[src/rtl/dcache_responder.sv]
// Memory-stage data responder: direct-mapped, write-through, no-write-allocate cache.
// Optional DCACHE_STATS_EN adds saturating hit/miss/store counters.
module dcache_responder #(
  parameter int DATA_WIDTH = 32,
  parameter int ADDR_WIDTH = 32,
  parameter int INDEX_BITS = 6
) (
  input  logic                  clk,
  input  logic                  rst,
  input  logic                  reqM,
  input  logic                  memwriteM,
  input  logic [2:0]            funct3M,
  input  logic [ADDR_WIDTH-1:0] aluresultM,
  input  logic [DATA_WIDTH-1:0] writedataM,
  output logic [DATA_WIDTH-1:0] readdataM,
  output logic                  stallM,
  output logic                  mem_req,
  output logic                  mem_we,
  output logic [ADDR_WIDTH-1:0] mem_addr,
  output logic [DATA_WIDTH-1:0] mem_wdata,
  output logic [3:0]            mem_wstrb,
  input  logic                  mem_ack,
  input  logic [DATA_WIDTH-1:0] mem_rdata
`ifdef DCACHE_STATS_EN
  ,
  output logic [31:0]           hit_count,
  output logic [31:0]           miss_count,
  output logic [31:0]           wr_count
`endif
);

  localparam int LINES = 1 << INDEX_BITS;
  localparam int TAG_W = ADDR_WIDTH - INDEX_BITS - 2;

  typedef enum logic [1:0] {IDLE, RD_MISS, WR_THRU} state_t;

  state_t                  state_q, state_d;
  logic [ADDR_WIDTH-1:0]   addr_q, addr_d;
  logic [DATA_WIDTH-1:0]   wdata_q, wdata_d;
  logic [3:0]              wstrb_q, wstrb_d;

  logic [LINES-1:0]        valid_q;
  logic [TAG_W-1:0]        tag_q  [LINES];
  logic [DATA_WIDTH-1:0]   data_q [LINES];

  logic [INDEX_BITS-1:0]   idx_in, idx_tx;
  logic [TAG_W-1:0]        tag_in, tag_tx;
  logic                    hit_in, hit_tx;
  logic                    stall, fill_en, merge_en;
  logic                    hit_ev, miss_ev, wr_ev;
  logic [DATA_WIDTH-1:0]   rdata, merged;

  function automatic logic [31:0] fmt_load(input logic [2:0] f3, input logic [1:0] off,
                                           input logic [31:0] w);
    logic [7:0]  b;
    logic [15:0] h;
    b = w[{off, 3'b000} +: 8];
    h = off[1] ? w[31:16] : w[15:0];
    case (f3)
      3'b000:  fmt_load = {{24{b[7]}}, b};
      3'b100:  fmt_load = {24'd0, b};
      3'b001:  fmt_load = {{16{h[15]}}, h};
      3'b101:  fmt_load = {16'd0, h};
      default: fmt_load = w;
    endcase
  endfunction

  assign idx_in = aluresultM[INDEX_BITS+1:2];
  assign tag_in = aluresultM[ADDR_WIDTH-1:INDEX_BITS+2];
  assign hit_in = valid_q[idx_in] && (tag_q[idx_in] == tag_in);

  // The in-flight transaction is addressed from the latched request, not the live inputs.
  assign idx_tx = addr_q[INDEX_BITS+1:2];
  assign tag_tx = addr_q[ADDR_WIDTH-1:INDEX_BITS+2];
  assign hit_tx = valid_q[idx_tx] && (tag_q[idx_tx] == tag_tx);

  always_comb begin
    for (int i = 0; i < 4; i++)
      merged[8*i +: 8] = wstrb_q[i] ? wdata_q[8*i +: 8] : data_q[idx_tx][8*i +: 8];
  end

  always_comb begin
    state_d  = state_q;
    addr_d   = addr_q;
    wdata_d  = wdata_q;
    wstrb_d  = wstrb_q;
    stall    = 1'b0;
    rdata    = '0;
    fill_en  = 1'b0;
    merge_en = 1'b0;
    hit_ev   = 1'b0;
    miss_ev  = 1'b0;
    wr_ev    = 1'b0;
    case (state_q)
      IDLE: begin
        if (reqM) begin
          if (memwriteM) begin
            stall   = 1'b1;
            state_d = WR_THRU;
            addr_d  = {aluresultM[ADDR_WIDTH-1:2], 2'b00};
            wr_ev   = 1'b1;
            case (funct3M)
              3'b000: begin
                wstrb_d = 4'b0001 << aluresultM[1:0];
                wdata_d = {4{writedataM[7:0]}};
              end
              3'b001: begin
                wstrb_d = aluresultM[1] ? 4'b1100 : 4'b0011;
                wdata_d = {2{writedataM[15:0]}};
              end
              default: begin
                wstrb_d = 4'b1111;
                wdata_d = writedataM;
              end
            endcase
          end else if (hit_in) begin
            rdata  = fmt_load(funct3M, aluresultM[1:0], data_q[idx_in]);
            hit_ev = 1'b1;
          end else begin
            stall   = 1'b1;
            state_d = RD_MISS;
            addr_d  = {aluresultM[ADDR_WIDTH-1:2], 2'b00};
            wstrb_d = 4'b0000;
            miss_ev = 1'b1;
          end
        end
      end
      RD_MISS: begin
        stall = 1'b1;
        if (mem_ack) begin
          stall   = 1'b0;
          fill_en = 1'b1;
          // Pipeline holds its inputs while stalled, so the live funct3/offset still apply.
          rdata   = fmt_load(funct3M, aluresultM[1:0], mem_rdata);
          state_d = IDLE;
        end
      end
      WR_THRU: begin
        stall = 1'b1;
        if (mem_ack) begin
          stall    = 1'b0;
          merge_en = hit_tx;
          wstrb_d  = 4'b0000;
          state_d  = IDLE;
        end
      end
      default: state_d = IDLE;
    endcase
  end

  // Reset gates the combinational outputs so a held reqM cannot raise a stall.
  assign stallM    = rst & stall;
  assign readdataM = rst ? rdata : '0;
  assign mem_req   = (state_q != IDLE);
  assign mem_we    = (state_q == WR_THRU);
  assign mem_addr  = addr_q;
  assign mem_wdata = wdata_q;
  assign mem_wstrb = wstrb_q;

  always_ff @(posedge clk or negedge rst) begin
    if (!rst) begin
      state_q <= IDLE;
      addr_q  <= '0;
      wdata_q <= '0;
      wstrb_q <= '0;
      valid_q <= '0;
    end else begin
      state_q <= state_d;
      addr_q  <= addr_d;
      wdata_q <= wdata_d;
      wstrb_q <= wstrb_d;
      if (fill_en) valid_q[idx_tx] <= 1'b1;
    end
  end

  always_ff @(posedge clk) begin
    if (fill_en) begin
      tag_q[idx_tx]  <= tag_tx;
      data_q[idx_tx] <= mem_rdata;
    end else if (merge_en) begin
      data_q[idx_tx] <= merged;
    end
  end

`ifdef DCACHE_STATS_EN
  logic [31:0] hit_q, hit_d, miss_q, miss_d, wr_q, wr_d;

  always_comb begin
    hit_d  = hit_q;
    miss_d = miss_q;
    wr_d   = wr_q;
    if (hit_ev  && hit_q  != '1) hit_d  = hit_q  + 32'd1;
    if (miss_ev && miss_q != '1) miss_d = miss_q + 32'd1;
    if (wr_ev   && wr_q   != '1) wr_d   = wr_q   + 32'd1;
  end

  always_ff @(posedge clk or negedge rst) begin
    if (!rst) begin
      hit_q  <= '0;
      miss_q <= '0;
      wr_q   <= '0;
    end else begin
      hit_q  <= hit_d;
      miss_q <= miss_d;
      wr_q   <= wr_d;
    end
  end

  assign hit_count  = hit_q;
  assign miss_count = miss_q;
  assign wr_count   = wr_q;
`endif

endmodule

[config.mk]
export PLATFORM = ihp-sg13g2
export DESIGN_NAME = dcache_responder
export DESIGN_NICKNAME = d
export VERILOG_FILES = /design/src/rtl/dcache_responder.sv
export SDC_FILE = /design/constraint.sdc
export NUM_CORES = 2
export LEC_CHECK = 0
export BUFFER_PORTS_ARGS = -buffer_cell sg13g2_buf_2
export CAP_MARGIN = 20
export CORE_MARGIN = 25
export CORE_UTILIZATION = 35
export DETAILED_ROUTE_END_ITERATION = 16
export GPL_TIMING_DRIVEN = 1
export HOLD_SLACK_MARGIN = 0.12
export PLACE_DENSITY = 0.5
export SETUP_SLACK_MARGIN = 0.1
export SYNTH_ARGS = -nofsm -noshare
export SYNTH_HDL_FRONTEND = slang
export SYNTH_SLANG_ARGS = --single-unit
[constraint.sdc]
create_clock -name clk -period 2.7 [get_ports clk]
set_input_delay 0.135 -clock clk [delete_from_list [all_inputs] [get_ports clk]]
set_output_delay 0.135 -clock clk [all_outputs]
set_load 0.02 [all_outputs]
==> flow_summary.yaml <==
finish:
  finalCoreUtilization: 0.449
  finalNonFillerCells: 25800
  drive_gt1_frac: 0.134
  nets: 25800
  area_growth_pct: 27.9
  fill_cells: 61000
  register_area_sq_um: 182000
  design_area_sq_um: 483000
  multiInputGateArea_sq_um: 164000
synth:
  ys_top_cells_by_count: "nor2_1, dfrbpq_1, a221oi_1, mux2_1, buf_1"
  syn_inst: 17800
  synthTopCellsByArea: "dfrbpq_1, mux4_1, mux2_1, a221oi_1, nor2_1"
  synth_flop_cell: "dfrbpq_1"
  yosysTopAreaCell: "dfrbpq_1"
  syn-cell-area_sq_um: 377000
  synth.most_common_cell: "nor2_1"
  yosysUniqueCellTypes: 39
  synth-seq-area-share: 0.483
  synth_warnings: 1
  ys_seq_elements: 3716
  syn_avg_cell_area_sq_um: 21.2
  yosysTopAreaCellShare: 0.483
routing:
  routed_wl_um: 1220000
  vias_per_cell: 6.69
  wl_metal2_um: 570000
  dr.pass1.iters: 5
  num_vias: 173000
  wire_per_inst_um: 47.4
  drc: 0
  metal4_length_um: 59900
  route.antenna.remaining_nets: 0
  metal3WireLength_um: 588000
  drt_iter0_markers: 14100
power:
  peakVddDrop_uv: 13000
  power.leakage_nw: 40700
  p_per_area_nw_per_um2: 352
cts:
  cts-root-buf: "buf_16"
  clkSlewWorstSetupHoldPaths_ps: 20
  h-tree-depth: 7
  clockBufferDepth: 5
  cts_tree: "done"
  cts_sinks: 3716
  clock_latency_ps: 600
  cts_made_buffers: 662
global_routing:
  grt_max_degree: 17
  grt_antenna_before_repair: 57
  grt_pass1_vias: 172000
  overflow: 0
  grt.total_usage: 0.128
  grt_pass1_wl_um: 1650000
floorplanning:
  die_w_um: 1090
  die-area_sq_um: 1180000
  die_h_um: 1090
  tapCellCount: 0
  core-area_sq_um: 1070000
  ios: 207
  initial_utilization: 0.351
  num_rows: 274
run:
  max-cap-violations: 0
timing:
  setup_ws_ps: -1300
  setup_violations: 2104
  drv_fanout: 7
  fin_skew_ps: 38.0
  fin_crit_ps: 4000
  rsz0062_at_grt: "yes"
  slew_headroom: 0.708
  finalSetupTns_ps: -2150880
  hold_violations: 0
  fin_crit_sh: 1.48
  fmax_ghz: 0.250
  worst_slew_pin_slew_ps: 733
  timing.final.max_slew_violations: 0
critical_path:
  critical_path_arrival_ps: 3860
  criticalPathCategory: "flop to output pin"
  crit_top_cell: "buf_1"
  crit_buf_inv: 16
  cp_slowest_stage_delay_ps: 250
  crit_fanout: 4
  crit_slowest_cell: "o21ai_1"
  cpLargestDelayFamily: "buffers and inverters"
  worstSetupStartpointType: "flop"
  worst_setup_path_end_kind: "output pin"
  crit_required_ps: 2570
placement:
  dpl-instance-area_sq_um: 438000
  gp_congestion: 0.536
  pre_cts_ws_ps: -2000
  dp_cells: 24700
  io_buffers: 204
  dpl.hpwl_um: 952000
outcome:
  violations: "max-fanout violations, negative setup slack"
  status: "finished with violations"
min_path:
  hold_class: "flop to flop"
[power breakdown]
group / internal (mW) / switching (mW) / total (mW)
combinational: 13.9 / 16.0 / 29.9
sequential: 80.4 / 1.91 / 82.3
clock: 38.2 / 19.5 / 57.7
[final timing paths]
kind / start / to / slack, ps / depth (start not counted)
setup / recovery: tag_q[43][10] / readdataM[7] / -1300 / 27
max in group asynchronous: rst / mem_addr[21] / 1180 / 5
min in group asynchronous: rst / valid_q[29] / 500 / 2
setup reg to reg: mem_addr[4] / data_q[26][1] / -1170 / 27
hold reg to reg: valid_q[20] / valid_q[20] / 290 / 1
hold / removal: valid_q[20] / valid_q[20] / 290 / 1
[metal layers]
layer   track usage  vias to the layer above  part of all wire
Metal1            -                    83200                 -
Metal2        0.283                    83800              0.47
Metal3        0.225                     5590              0.48
Metal4      0.00685                      213             0.049
Metal5      0.00136                        -            0.0054
[repair_timing]
action / CTS / global route
pin swaps: 144 / 146
hold buffers: 188 / 1
setup buffers: 85 / 106
resized for setup: 382 / 271
endpoints found under the hold margin: 1817 / 1
setup endpoints to repair: 2467 / 2134
gates cloned: 0 / 0
[cell usage in the layout, fill, tap and decap left out, types with 6 or more instances in the layout]
cell	count
a21o_1	73
a21oi_1	217
a221oi_1	2213
a22oi_1	304
and2_1	149
and3_1	11
antennanp	25
buf_1	3114
buf_16	1042
buf_2	971
buf_4	508
buf_8	886
dfrbpq_1	3711
dlygate4sd3_1	189
inv_1	76
mux2_1	1962
mux4_1	1190
nand2_1	175
nand2b_1	244
nand3_1	66
nand3b_1	25
nand4_1	53
nor2_1	4299
nor2_2	6
nor2b_1	37
nor3_1	20
nor4_1	13
nor4_2	7
o21ai_1	470
or2_1	86
or3_1	8
or4_1	6
tiehi	3584
xnor2_1	21
xor2_1	15
[final cells by class]
class,count,share of cell area
multi-input combinational,11700,0.340
timing repair buffer,6001,0.161
tie,3586,0.0539
sequential,3716,0.377
inverter,79,0.000902
antenna,25,0.000282
clock inverter,2,0.0000301
clock buffer,709,0.0666
[kinds of logic (layout without fill, tap and decap cells)]
| group | after synthesis | count (layout) | share of synthesized area |
|---|---|---|---|
| multiplexers | 3154 | 3154 | 0.215 |
| buffers and inverters | 2411 | 6791 | 0.0831 |
| AND/OR/NAND/NOR | 5227 | 5227 | 0.105 |
| other | 2 | 3611 | 0.0000385 |
| flip-flops | 3716 | 3716 | 0.483 |
| AO/OA/AOI/OAI | 3281 | 3281 | 0.113 |
| XOR/XNOR | 36 | 36 | 0.00139 |
[state kept, by name, indices dropped and copies added (netlist names)]
register / cells
data_q: 2048
tag_q: 1536
valid_q: 64
mem_wdata: 32
mem_addr: 30
mem_wstrb: 4
state_q: 2
[metrics by stage]
step                      power, mW  hold slack, ps
after global placement          111             292
after detailed placement        111             291
after global routing            174             132
after floorplan                98.6             232
after CTS                       169             124
final                           170             294
No activity file was read; power rests on OpenSTA's default activity.
